**config.mk**
```make
export PLATFORM = asap7
export DESIGN_NAME = key_event_n
export DESIGN_NICKNAME = d
export VERILOG_FILES = /design/src/rtl/key_pkg.sv /design/src/rtl/key_event_chan.sv /design/src/rtl/key_event_n.sv
export SDC_FILE = /design/constraint.sdc
export NUM_CORES = 1
export LEC_CHECK = 0
export ABC_AREA = 1
export BUFFER_PORTS_ARGS = -buffer_cell BUFx4_ASAP7_75t_R
export CAP_MARGIN = 10
export CELL_PAD_IN_SITES_DETAIL_PLACEMENT = 0
export CELL_PAD_IN_SITES_GLOBAL_PLACEMENT = 1
export CORE_MARGIN = 0.5
export CORE_UTILIZATION = 45
export CORNER = WC
export DETAILED_ROUTE_END_ITERATION = 8
export PLACE_DENSITY_LB_ADDON = 0.05
export SYNTH_ARGS = -nofsm -noshare
export SYNTH_HDL_FRONTEND = slang
export SYNTH_HIERARCHICAL = 1
export SYNTH_MINIMUM_KEEP_SIZE = 0
export SYNTH_SLANG_ARGS = --single-unit
```
**constraint.sdc**
```tcl
# times in ps, capacitances in fF
create_clock -name clk -period 530 [get_ports clk]
set_clock_uncertainty 10 [all_clocks]
set_input_delay 53 -clock clk [delete_from_list [all_inputs] [get_ports clk]]
set_output_delay 53 -clock clk [all_outputs]
set_load 2 [all_outputs]
```
**src/rtl/key_pkg.sv**
```systemverilog
// rtl/key_pkg.sv - shared state encoding and counter sizing for the key event front end
package key_pkg;

    typedef enum logic [2:0] {
        ST_IDLE    = 3'd0,
        ST_DB_PR   = 3'd1,
        ST_PRESSED = 3'd2,
        ST_HOLD    = 3'd3,
        ST_DB_REL  = 3'd4
    } key_state_e;

    // Width needed to hold the largest tick interval any state compares against.
    function automatic int cnt_width(input int deb_ms, input int long_ms, input int rep_ms);
        int m;
        m = deb_ms;
        if (long_ms > m) m = long_ms;
        if (rep_ms > m) m = rep_ms;
        if (m < 1) m = 1;
        return $clog2(m + 1);
    endfunction

endpackage

```
**src/rtl/key_event_chan.sv**
```systemverilog
// rtl/key_event_chan.sv - one key channel: synchroniser, debounce FSM and event pulses
module key_event_chan
    import key_pkg::*;
#(
    parameter int DEB_MS     = 20,
    parameter int LONG_MS    = 1000,
    parameter int REP_MS     = 200,
    parameter bit ACTIVE_LOW = 1'b1
) (
    input  logic clk,
    input  logic rstn,
    input  logic tick,
    input  logic key_in,
    output logic key_level,
    output logic key_press,
    output logic key_release,
    output logic key_long,
    output logic key_repeat
);

    localparam int CW = cnt_width(DEB_MS, LONG_MS, REP_MS);
    localparam logic [CW-1:0] DEB_LAST  = CW'(DEB_MS - 1);
    localparam logic [CW-1:0] LONG_LAST = CW'((LONG_MS != 0) ? LONG_MS - 1 : 0);
    localparam logic [CW-1:0] REP_LAST  = CW'((REP_MS != 0) ? REP_MS - 1 : 0);
    localparam logic          REL_LEVEL = ACTIVE_LOW;

    logic            sync1_q, sync1_d;
    logic            sync2_q, sync2_d;
    logic            raw;
    key_state_e      state_q, state_d;
    logic [CW-1:0]   cnt_q, cnt_d, cnt_inc;
    logic            long_done_q, long_done_d;
    logic            level_q, level_d;
    logic            press_q, press_d;
    logic            rel_q, rel_d;
    logic            long_q, long_d;
    logic            rep_q, rep_d;

    assign raw     = sync2_q ^ ACTIVE_LOW;
    assign cnt_inc = cnt_q + 1'b1;

    always_comb begin
        sync1_d = key_in;
        sync2_d = sync1_q;
    end

    // Compare against the last value before incrementing so the exit happens on the
    // tick that makes the count reach its target; cnt never needs to hold that value.
    always_comb begin
        state_d     = state_q;
        cnt_d       = cnt_q;
        long_done_d = long_done_q;
        level_d     = level_q;
        press_d     = 1'b0;
        rel_d       = 1'b0;
        long_d      = 1'b0;
        rep_d       = 1'b0;
        case (state_q)
            ST_IDLE: begin
                long_done_d = 1'b0;
                if (raw) begin
                    state_d = ST_DB_PR;
                    cnt_d   = '0;
                end
            end
            ST_DB_PR: begin
                if (!raw) begin
                    state_d = ST_IDLE;
                    cnt_d   = '0;
                end else if (tick) begin
                    if (cnt_q == DEB_LAST) begin
                        state_d = ST_PRESSED;
                        cnt_d   = '0;
                        press_d = 1'b1;
                        level_d = 1'b1;
                    end else begin
                        cnt_d = cnt_inc;
                    end
                end
            end
            ST_PRESSED: begin
                if (!raw) begin
                    state_d = ST_DB_REL;
                    cnt_d   = '0;
                end else if (tick && (LONG_MS != 0)) begin
                    if (cnt_q == LONG_LAST) begin
                        state_d     = ST_HOLD;
                        cnt_d       = '0;
                        long_d      = !long_done_q;
                        long_done_d = 1'b1;
                    end else begin
                        cnt_d = cnt_inc;
                    end
                end
            end
            ST_HOLD: begin
                if (!raw) begin
                    state_d = ST_DB_REL;
                    cnt_d   = '0;
                end else if (tick && (REP_MS != 0)) begin
                    if (cnt_q == REP_LAST) begin
                        cnt_d = '0;
                        rep_d = 1'b1;
                    end else begin
                        cnt_d = cnt_inc;
                    end
                end
            end
            ST_DB_REL: begin
                // A bounce back to pressed keeps long_done so the hold is not re-announced.
                if (raw) begin
                    state_d = ST_PRESSED;
                    cnt_d   = '0;
                end else if (tick) begin
                    if (cnt_q == DEB_LAST) begin
                        state_d = ST_IDLE;
                        cnt_d   = '0;
                        rel_d   = 1'b1;
                        level_d = 1'b0;
                    end else begin
                        cnt_d = cnt_inc;
                    end
                end
            end
            default: begin
                state_d = ST_IDLE;
                cnt_d   = '0;
            end
        endcase
    end

    always_ff @(posedge clk) begin
        if (!rstn) begin
            sync1_q     <= REL_LEVEL;
            sync2_q     <= REL_LEVEL;
            state_q     <= ST_IDLE;
            cnt_q       <= '0;
            long_done_q <= 1'b0;
            level_q     <= 1'b0;
            press_q     <= 1'b0;
            rel_q       <= 1'b0;
            long_q      <= 1'b0;
            rep_q       <= 1'b0;
        end else begin
            sync1_q     <= sync1_d;
            sync2_q     <= sync2_d;
            state_q     <= state_d;
            cnt_q       <= cnt_d;
            long_done_q <= long_done_d;
            level_q     <= level_d;
            press_q     <= press_d;
            rel_q       <= rel_d;
            long_q      <= long_d;
            rep_q       <= rep_d;
        end
    end

    assign key_level   = level_q;
    assign key_press   = press_q;
    assign key_release = rel_q;
    assign key_long    = long_q;
    assign key_repeat  = rep_q;

endmodule

```
**src/rtl/key_event_n.sv**
```systemverilog
// rtl/key_event_n.sv - N-channel push-button front end sharing one tick timebase
module key_event_n
    import key_pkg::*;
#(
    parameter int N_KEYS     = 4,
    parameter int CLK_HZ     = 50_000_000,
    parameter int TICK_HZ    = 1000,
    parameter int DEB_MS     = 20,
    parameter int LONG_MS    = 1000,
    parameter int REP_MS     = 200,
    parameter bit ACTIVE_LOW = 1'b1
) (
    input  logic              clk,
    input  logic              rstn,
    input  logic [N_KEYS-1:0] key_in,
    output logic [N_KEYS-1:0] key_level,
    output logic [N_KEYS-1:0] key_press,
    output logic [N_KEYS-1:0] key_release,
    output logic [N_KEYS-1:0] key_long,
    output logic [N_KEYS-1:0] key_repeat
);

    localparam int DIV = CLK_HZ / TICK_HZ;
    localparam int DW  = $clog2(DIV);
    localparam logic [DW-1:0] DIV_LAST = DW'(DIV - 1);

    logic [DW-1:0] div_q, div_d;
    logic          tick;

    assign tick = (div_q == DIV_LAST);

    always_comb begin
        div_d = tick ? '0 : div_q + 1'b1;
    end

    always_ff @(posedge clk) begin
        if (!rstn) begin
            div_q <= '0;
        end else begin
            div_q <= div_d;
        end
    end

    for (genvar g = 0; g < N_KEYS; g++) begin : g_chan
        key_event_chan #(
            .DEB_MS     (DEB_MS),
            .LONG_MS    (LONG_MS),
            .REP_MS     (REP_MS),
            .ACTIVE_LOW (ACTIVE_LOW)
        ) u_chan (
            .clk         (clk),
            .rstn        (rstn),
            .tick        (tick),
            .key_in      (key_in[g]),
            .key_level   (key_level[g]),
            .key_press   (key_press[g]),
            .key_release (key_release[g]),
            .key_long    (key_long[g]),
            .key_repeat  (key_repeat[g])
        );
    end

endmodule
```
==> results of run 1 <==
-- layout by cell type (no fill, tap or decap), types with 2 or more instances in the layout --
cell type  count
AND2x2        27
AND3x1        29
AND4x1        20
AND5x1         4
AO21x1        33
AOI21x1       77
AOI22x1        3
BUFx2         33
BUFx4         34
BUFx4f         3
BUFx6f         4
DFFHQNx1     100
INVx1        126
INVx2         17
INVx3          5
INVx4          4
INVx5          2
INVx6          4
INVx8          3
NAND2x1      125
NAND2x2       13
NAND3x1       41
NAND3x2        3
NOR2x1        68
NOR2x2        25
NOR3x1        11
OA21x2         9
OAI21x1       39
OR2x2          7
OR2x6          3
OR3x1         11
XNOR2x2        3
XOR2x2        22
-- power breakdown --
part | internal (uW) | leakage [uW] | switching (uW)
logic | 20.8 | 1.15 | 37.5
clock network | 44.0 | 0.0336 | 64.0
registers | 179 | 0.259 | 5.65
-- synthesized netlist by cell type, types with 3 or more instances --
master	count
INVx1	127
NOR2x1	68
INVx4	4
NAND2x2	13
AOI21x1	77
AO21x1	33
XOR2x2	22
NAND3x1	41
AND2x2	27
NOR3x1	11
OA21x2	9
OR2x2	7
AND3x1	29
OR2x6	3
OAI21x1	39
BUFx2	10
OR3x1	11
XNOR2x2	3
INVx6	3
AND5x1	4
NAND3x2	3
INVx8	3
AOI22x1	3
AND4x1	20
NOR2x2	25
NAND2x1	125
DFFHQNx1	100
INVx2	16
-- area by class of cell --
cell class	count	area (um^2)
Clock buffer	10	1.36
Timing Repair Buffer	65	5.89
Sequential cell	100	29.2
Clock inverter	6	0.539
Inverter	155	7.79
Fill cell	1188	111
Tap cell	110	3.21
Multi-Input combinational cell	578	63.6
-- metrics by stage --
stage                     instance area (um^2)  instances  utilization (%)  worst slack, ps
final                                      112       1024             50.0             23.0
after global routing                       112       1024             50.0            0.601
after CTS                                  111       1019             49.8             1.08
after detailed placement                   109        997             48.7             8.13
after global placement                     109        997             48.7             17.2
after floorplan                            102        848                -             1.24
-- final timing paths --
check                                              start                   endpoint  slack (ps)  depth (start not counted)
worst min-delay path                           key_in[2]   g_chan[2].u_chan/sync1_q          11                          3
worst min register to register  g_chan[0].u_chan/sync1_q   g_chan[0].u_chan/sync2_q          53                          1
worst max register to register                  div_q[8]  g_chan[3].u_chan/cnt_q[6]          23                         10
worst max-delay path                            div_q[8]  g_chan[3].u_chan/cnt_q[6]          23                         10
-- kinds of logic after synthesis --
group           share of synthesized area [%]
simple gates                             40.6
buf+inv                                  9.16
compound gates                           17.7
flops                                    28.6
xor+xnor                                 3.93
-- state kept, by name, summed over array words and instances (netlist names) --
register / count
g_chan.u_chan/sync2_q: 4
g_chan.u_chan/long_done_q: 4
div_q: 16
g_chan.u_chan/key_press: 4
g_chan.u_chan/sync1_q: 4
g_chan.u_chan/cnt_q: 40
g_chan.u_chan/key_long: 4
g_chan.u_chan/key_level: 4
g_chan.u_chan/key_release: 4
g_chan.u_chan/state_q: 12
g_chan.u_chan/key_repeat: 4
-- critical path, cell delays in order (launching register included) --
cell      delay, ps
DFFHQNx1        102
NOR2x2           24
AND3x1           47
AND4x2           76
BUFx4f           44
OR3x1            43
NAND3x2          29
AOI21x1          27
BUFx4f           44
NAND2x1          21
AOI21x1          19
-- layer usage --
| layer | up-vias | wire, um | share of wire, % |
|---|---|---|---|
| M5 | 0 | 24 | 1.4 |
| M6 | 0 | 0 | 0 |
| M2 | 3668 | 752 | 44 |
| M1 | 2814 | - | - |
| M3 | 182 | 867 | 51 |
| M4 | 30 | 69 | 4.0 |
| M7 | - | 0 | 0 |
-- timing repair --
action,CTS,global route
endpoints found under the hold margin,6,0
resized for setup,0,5
setup buffers,1,4
pin swaps,0,5
cloned,0,1
setup endpoints to repair,1,26
hold buffers,5,0
==> results.toml, run 1 <==
[synth]
synth_seq_area_share_pct = 28.6
netlist_instances = 848
synth_cell_type_count = 37
synthesis.nets = 854
synth_top_area_cell = "DFFHQNx1"
ys_ff_latch = 100
avgSynthCellArea_um2 = 0.120
ys_warn_count = 36
ys.flop_type = "DFFHQNx1"
async_flop_share_pct = 0
synth_area_um2 = 102
synth_top_area_share_pct = 28.6
synth.area.top_cells = "DFFHQNx1 (29%), NAND2x1 (11%), AOI21x1 (8.8%)"

[sta]
period_share_pct = 95.7
hold_viol = 0
drv_slew = 0
fin_crit_ps = 507
fmax_mhz = 1970
timing.slew.headroom_pct = 44.3
finalSetupViolations = 0
rsz0062_at_grt = "false"
setup_total_negative_slack_ps = 0
hold_ws_ps = 11.1
tightest_slew_ps = 178

[worst_hold_path]
hold_path.class = "in -> reg"

[worst_setup_path]
worstPathArrival_ps = 577
cp-start-kind = "register"
critPathKind = "reg -> reg"
crit_required_ps = 600
path_max_fanout = 8
worst_setup_path_end_kind = "register"

[power]
finalPower_uw = 353
leakagePower_uw = 1.45
powerDensity_nw_per_um2 = 3160
peakVddDrop_mv = 1.87

[global_routing]
gr-total-overflow = 0
grt_pass1_wl_um = 2830
grt_usage_pct = 8.20
use_m4_pct = 1.59
grt_max_degree = 25
use_m3_pct = 17.0
grt.busiest_layer = "M2"
grt_pass1_vias = 6282
m2_usage_pct = 19.5

[route]
avgRoutedWirePerCell_um = 1.67
ant_nets = 0
dr.pass1.iters = 3
via_per_inst = 6.54
wirelength_um = 1710
drt_iter0_markers = 72
vias = 6694
route.detailed.drc = 0

[clock_network]
cts_buffer_depth = 2
cts_tree = "done"
clkLatencyLatePin_ps = 99
cts-root-buf = "BUFx4"
htreeDepth = 3
numCtsBuffers = 9
clk_pin_slew_ps = 48
cts_sinks = 100

[die]
num_io_pins = 26
core_area_um2 = 223
die_w_um = 16.1
initial_core_util_pct = 45.7
rows = 55
dieArea_um2 = 258
die_h_um = 16.1

[run_status]
outcome = "finished clean"

[run]
cap_violations = 0

[finish]
antenna_cells = 0
nets = 915
drive_gt1_share_pct = 24.7
area.growth.synth_to_final_pct = 9.36

[placement]
gp_congestion = 0.572
hpwl_um = 1340
io_buffer_count = 25
Power figures use the tool's default switching activity.
==> inputs of run 2 (changes only) <==
==> constraint.sdc (replaced) <==
# times in ps, capacitances in fF
create_clock -name clk -period 420 [get_ports clk]
set_clock_uncertainty 10 [all_clocks]
set_input_delay 42 -clock clk [delete_from_list [all_inputs] [get_ports clk]]
set_output_delay 42 -clock clk [all_outputs]
set_load 0.5 [all_outputs]
==> results.toml, run 2 (synthesis gave the netlist of run 1 again) <==
[clock_network]
cts_buffer_depth = 2
clk_pin_slew_ps = 44
numCtsBuffers = 9
htreeDepth = 3
cts_sinks = 100
cts-root-buf = "BUFx4"
clkLatencyLatePin_ps = 98
cts_tree = "done"

[worst_setup_path]
path_max_fanout = 8
worstPathArrival_ps = 540
critPathTopFamily = "simple AND/OR/NAND/NOR gates"
critPathKind = "reg -> reg"
cp-start-kind = "register"
r2r-start = "div_q[15]"
rr_endpoint = "g_chan[3].u_chan/cnt_q[7]"
crit_buf_inv = 3
r2r_setup_slack_ps = -58
path_cells = "INVx1 > AND4x1 > AND4x2 > BUFx6f > OR3x1 > NAND3x2 > AOI21x1 > BUFx6f > NAND2x2 > AOI21x1"
crit_required_ps = 482
critPathSlowestCell = "DFFHQNx1"
r2r_cells = 10
worst_setup_path_end_kind = "register"
max_stage_delay_ps = 90

[die]
initial_core_util_pct = 45.7
die_h_um = 16.1
die_w_um = 16.1
dieArea_um2 = 258
num_io_pins = 26
rows = 55
core_area_um2 = 223

[finish]
antenna_cells = 0
nFillCells = 1204
nets = 1005
final_cells = 1114
design_area_um2 = 120
area.growth.synth_to_final_pct = 17.9
reg.largest.list = "g_chan.u_chan/cnt_q x40, div_q x16, g_chan.u_chan/state_q x12"
top_register = "g_chan.u_chan/cnt_q"
largest_reg_flops = 40
drive_gt1_share_pct = 34.8
most-common-layout-cells = "INVx1 (118), BUFx2 (107), NAND2x1 (104)"
layout_commonest_cell = "INVx1"

[sta]
fmax_mhz = 2090
rsz0062_at_grt = "true"
drv_slew = 0
hold_ws_ps = 26.7
hold_viol = 0
fin_crit_ps = 478
timing.slew.headroom_pct = 46.2
fin_ws_ps = -57.6
period_share_pct = 114
finalSetupViolations = 62
tightest_slew_ps = 172

[global_routing]
grt_usage_pct = 8.90
grt_pass1_wl_um = 3060
gr-total-overflow = 0
grt_pass1_vias = 6793
grt_max_degree = 16

[route]
top_layer_used = "M5"
via_per_inst = 6.34
ant_nets = 0
wl_m4_um = 94
route.detailed.drc = 0
wl_m3_um = 903
wl_m2_um = 817
wirelength_um = 1840
drt_iter0_markers = 109
vias = 7058
dr.pass1.iters = 4
avgRoutedWirePerCell_um = 1.65

[worst_hold_path]
holdPathEnd = "g_chan[3].u_chan/cnt_q[0]"
hold_path.class = "in -> reg"
hold_depth = 4
min_from = "rstn"

[run_status]
outcome = "finished, violations left"
violations = "setup timing"

[placement]
gp_congestion = 0.568
placed_cell_area_um2 = 114
dpl.cell_count = 1069
hpwl_um = 1420
io_buffer_count = 25

[power]
finalPower_uw = 455
peakVddDrop_mv = 1.57
leakagePower_uw = 1.65
powerDensity_nw_per_um2 = 3780

[run]
cap_violations = 0
-- run 2: cell types whose count changed in the layout (fill, tap and decap cells not counted), sizes merged --
| cell | previous run | this run |
|---|---|---|
| INV | 161 | 157 |
| AND4 | 21 | 20 |
| BUF | 75 | 170 |
-- run 2: cell type report --
type	instances	area (um^2)	area share (%)
clock inverters	2	0.146	0.121
multi-input cells	577	65.1	54.1
repair buffers	156	13.0	10.8
flip-flops and latches	100	29.2	24.2
well taps	110	3.21	2.67
inverters	155	7.95	6.61
clock buffers	14	1.72	1.43
-- run 2: power by group --
group	leakage, uW	switching, uW	internal (uW)
Sequential	0.259	6.11	227
Clock	0.0325	74.3	60.5
Combinational	1.36	51.9	34.1
-- run 2: layer usage --
| layer | GRT usage [%] | up-vias |
|---|---|---|
| M3 | 18.0 | 216 |
| M2 | 21.8 | 3830 |
| M7 | 0 | - |
| M4 | 1.83 | 21 |
| M1 | - | 2991 |
| M6 | 0 | 0 |
| M5 | 1.46 | 0 |
-- run 2: worst register-to-register path, delay by kind of cell (launching register included) --
| family | cells | stage delay, ps |
|---|---|---|
| AO/OA/AOI/OAI | 2 | 46 |
| flip-flops | 1 | 90 |
| buffers and inverters | 3 | 105 |
| AND/OR/NAND/NOR | 5 | 204 |
-- run 2: metrics by stage --
stage / TNS [ps] / setup WS [ps] / util [%]
floorplan: -3396 / -97.7 / -
global placement: -1647 / -44.2 / 51.3
detailed placement: -1913 / -52.0 / 51.3
CTS: -2382 / -52.6 / 53.3
global route: -3424 / -73.7 / 53.9
finish: -2450 / -57.6 / 53.9
-- run 2: repair_timing --
action / in CTS / in global routing
pin swaps: 42 / 30
setup buffers: 12 / 7
gates resized for setup: 30 / 17
hold buffers: 8 / 2
endpoints found under the setup margin: 57 / 77
hold endpoints to repair: 9 / 2
-- run 2: worst max-delay path by stage --
stage / from / to / slack (ps) / depth (start not counted)
final: div_q[15] / g_chan[3].u_chan/cnt_q[7] / -58 / 10
after global routing: div_q[15] / g_chan[1].u_chan/cnt_q[9] / -74 / 10
after CTS: div_q[9] / g_chan[1].u_chan/cnt_q[7] / -53 / 10
after detailed placement: div_q[0] / g_chan[2].u_chan/cnt_q[3] / -52 / 10
after global placement: div_q[0] / g_chan[2].u_chan/cnt_q[8] / -44 / 10
after floorplan: div_q[9] / g_chan[1].u_chan/cnt_q[0] / -98 / 9
==> inputs of run 3 (changes only) <==
Settings changed: GPL_TIMING_DRIVEN set to 1, RECOVER_POWER set to 50.
==> results.toml, run 3 (synthesis gave the netlist of run 1 again) <==
[run_status]
outcome = "finished, violations left"
violations = "setup timing"

[clock_network]
clkLatencyLatePin_ps = 98
cts_tree = "done"
cts-root-buf = "BUFx4"
htreeDepth = 3
cts_buffer_depth = 2
numCtsBuffers = 9
cts_sinks = 100
clk_pin_slew_ps = 44

[route]
route.detailed.drc = 0
via_per_inst = 6.31
drt_iter0_markers = 110
wl_m2_um = 816
vias = 7024
dr.pass1.iters = 4
wirelength_um = 1840
ant_nets = 0
wl_m4_um = 93
wl_m3_um = 903
avgRoutedWirePerCell_um = 1.65

[finish]
largest_reg_flops = 40
most-common-layout-cells = "INVx1 (118), BUFx2 (108), NAND2x1 (104)"
drive_gt1_share_pct = 34.8
area.growth.synth_to_final_pct = 17.9
top_register = "g_chan.u_chan/cnt_q"
layout_commonest_cell = "INVx1"
nFillCells = 1205
design_area_um2 = 120
reg.largest.list = "g_chan.u_chan/cnt_q x40, div_q x16, g_chan.u_chan/state_q x12"
nets = 1005
antenna_cells = 0

[worst_hold_path]
hold_path.class = "in -> reg"

[die]
rows = 55
dieArea_um2 = 258
die_h_um = 16.1
die_w_um = 16.1
core_area_um2 = 223
initial_core_util_pct = 45.7
num_io_pins = 26

[sta]
hold_viol = 0
fin_ws_ps = -57.5
fin_crit_ps = 477
tightest_slew_ps = 172
fmax_mhz = 2090
drv_slew = 0
period_share_pct = 114
rsz0062_at_grt = "true"
finalSetupViolations = 62
timing.slew.headroom_pct = 46.1

[power]
leakagePower_uw = 1.65
peakVddDrop_mv = 1.57
finalPower_uw = 455
powerDensity_nw_per_um2 = 3780

[global_routing]
grt_usage_pct = 8.90
grt_pass1_vias = 6793
gr-total-overflow = 0
grt_max_degree = 16
grt_pass1_wl_um = 3060

[worst_setup_path]
critPathKind = "reg -> reg"
max_stage_delay_ps = 90
worstPathArrival_ps = 540
cp-start-kind = "register"
r2r_setup_slack_ps = -57
worst_setup_path_end_kind = "register"
path_cells = "INVx1 > AND4x1 > AND4x2 > BUFx6f > OR3x1 > NAND3x2 > AOI21x1 > BUFx6f > NAND2x2 > AOI21x1"
crit_required_ps = 482
critPathSlowestCell = "DFFHQNx1"
path_max_fanout = 8

[placement]
placed_cell_area_um2 = 114
gp_congestion = 0.568
io_buffer_count = 25
hpwl_um = 1420

[run]
cap_violations = 0
run 3: cell count changes in the layout (fill, tap and decap cells not counted):
cell / change
BUFx2: +1
BUFx3: -1
run 3: power by group:
group          internal, uW  total, uW  switching (uW)
registers               227        233            6.11
logic                  34.0       87.2            51.8
clock network          60.5        135            74.3
run 3: path summary, 6_finish.rpt:
| kind | from | endpoint | cells past startpoint |
|---|---|---|---|
| setup / recovery | div_q[15] | g_chan[3].u_chan/cnt_q[7] | 10 |
| hold / removal | rstn | g_chan[3].u_chan/cnt_q[0] | 4 |
| setup reg to reg | div_q[15] | g_chan[3].u_chan/cnt_q[7] | 10 |
| hold reg to reg | g_chan[1].u_chan/sync1_q | g_chan[1].u_chan/sync2_q | 1 |
run 3: critical path, delay by kind of cell, from the launching register on:
family,cells,cell delay (ps)
compound gates,2,45
buf+inv,3,105
flops,1,90
simple gates,5,199
run 3: cell type report:
type | count | area (um^2) | area share [%]
repair buffers | 156 | 13.0 | 10.8
well taps | 110 | 3.21 | 2.67
inverters | 155 | 7.95 | 6.61
multi-input cells | 577 | 65.1 | 54.1
clock inverters | 2 | 0.146 | 0.121
clock buffers | 14 | 1.72 | 1.43
flip-flops and latches | 100 | 29.2 | 24.3
run 3: metrics by stage:
| step | setup TNS, ps | setup slack (ps) | util, % | hold slack, ps | std cells |
|---|---|---|---|---|---|
| 2_1_floorplan | -3396 | -97.7 | - | 23.8 | 848 |
| 3_3_place_gp | -1647 | -44.2 | 51.3 | 58.3 | 1069 |
| 3_5_place_dp | -1913 | -52.0 | 51.3 | 58.9 | 1069 |
| 4_1_cts | -2382 | -52.6 | 53.3 | 0.330 | 1105 |
| 5_1_grt | -3425 | -73.7 | 53.9 | 20.9 | 1114 |
| 6_report | -2446 | -57.5 | 53.9 | 26.6 | 1114 |
run 3: timing repair:
action	CTS	global route
endpoints found under the hold margin	9	2
setup buffers	12	7
hold buffers	8	2
endpoints found under the setup margin	57	77
resized for setup	30	17
pin swaps	42	30
run 3: layer usage:
metal | part of all wire, % | global-route usage, %
M2 | 44 | 21.8
M3 | 49 | 18.0
M4 | 5.1 | 1.83
M5 | 1.1 | 1.46
M6 | 0 | 0
M7 | 0 | 0
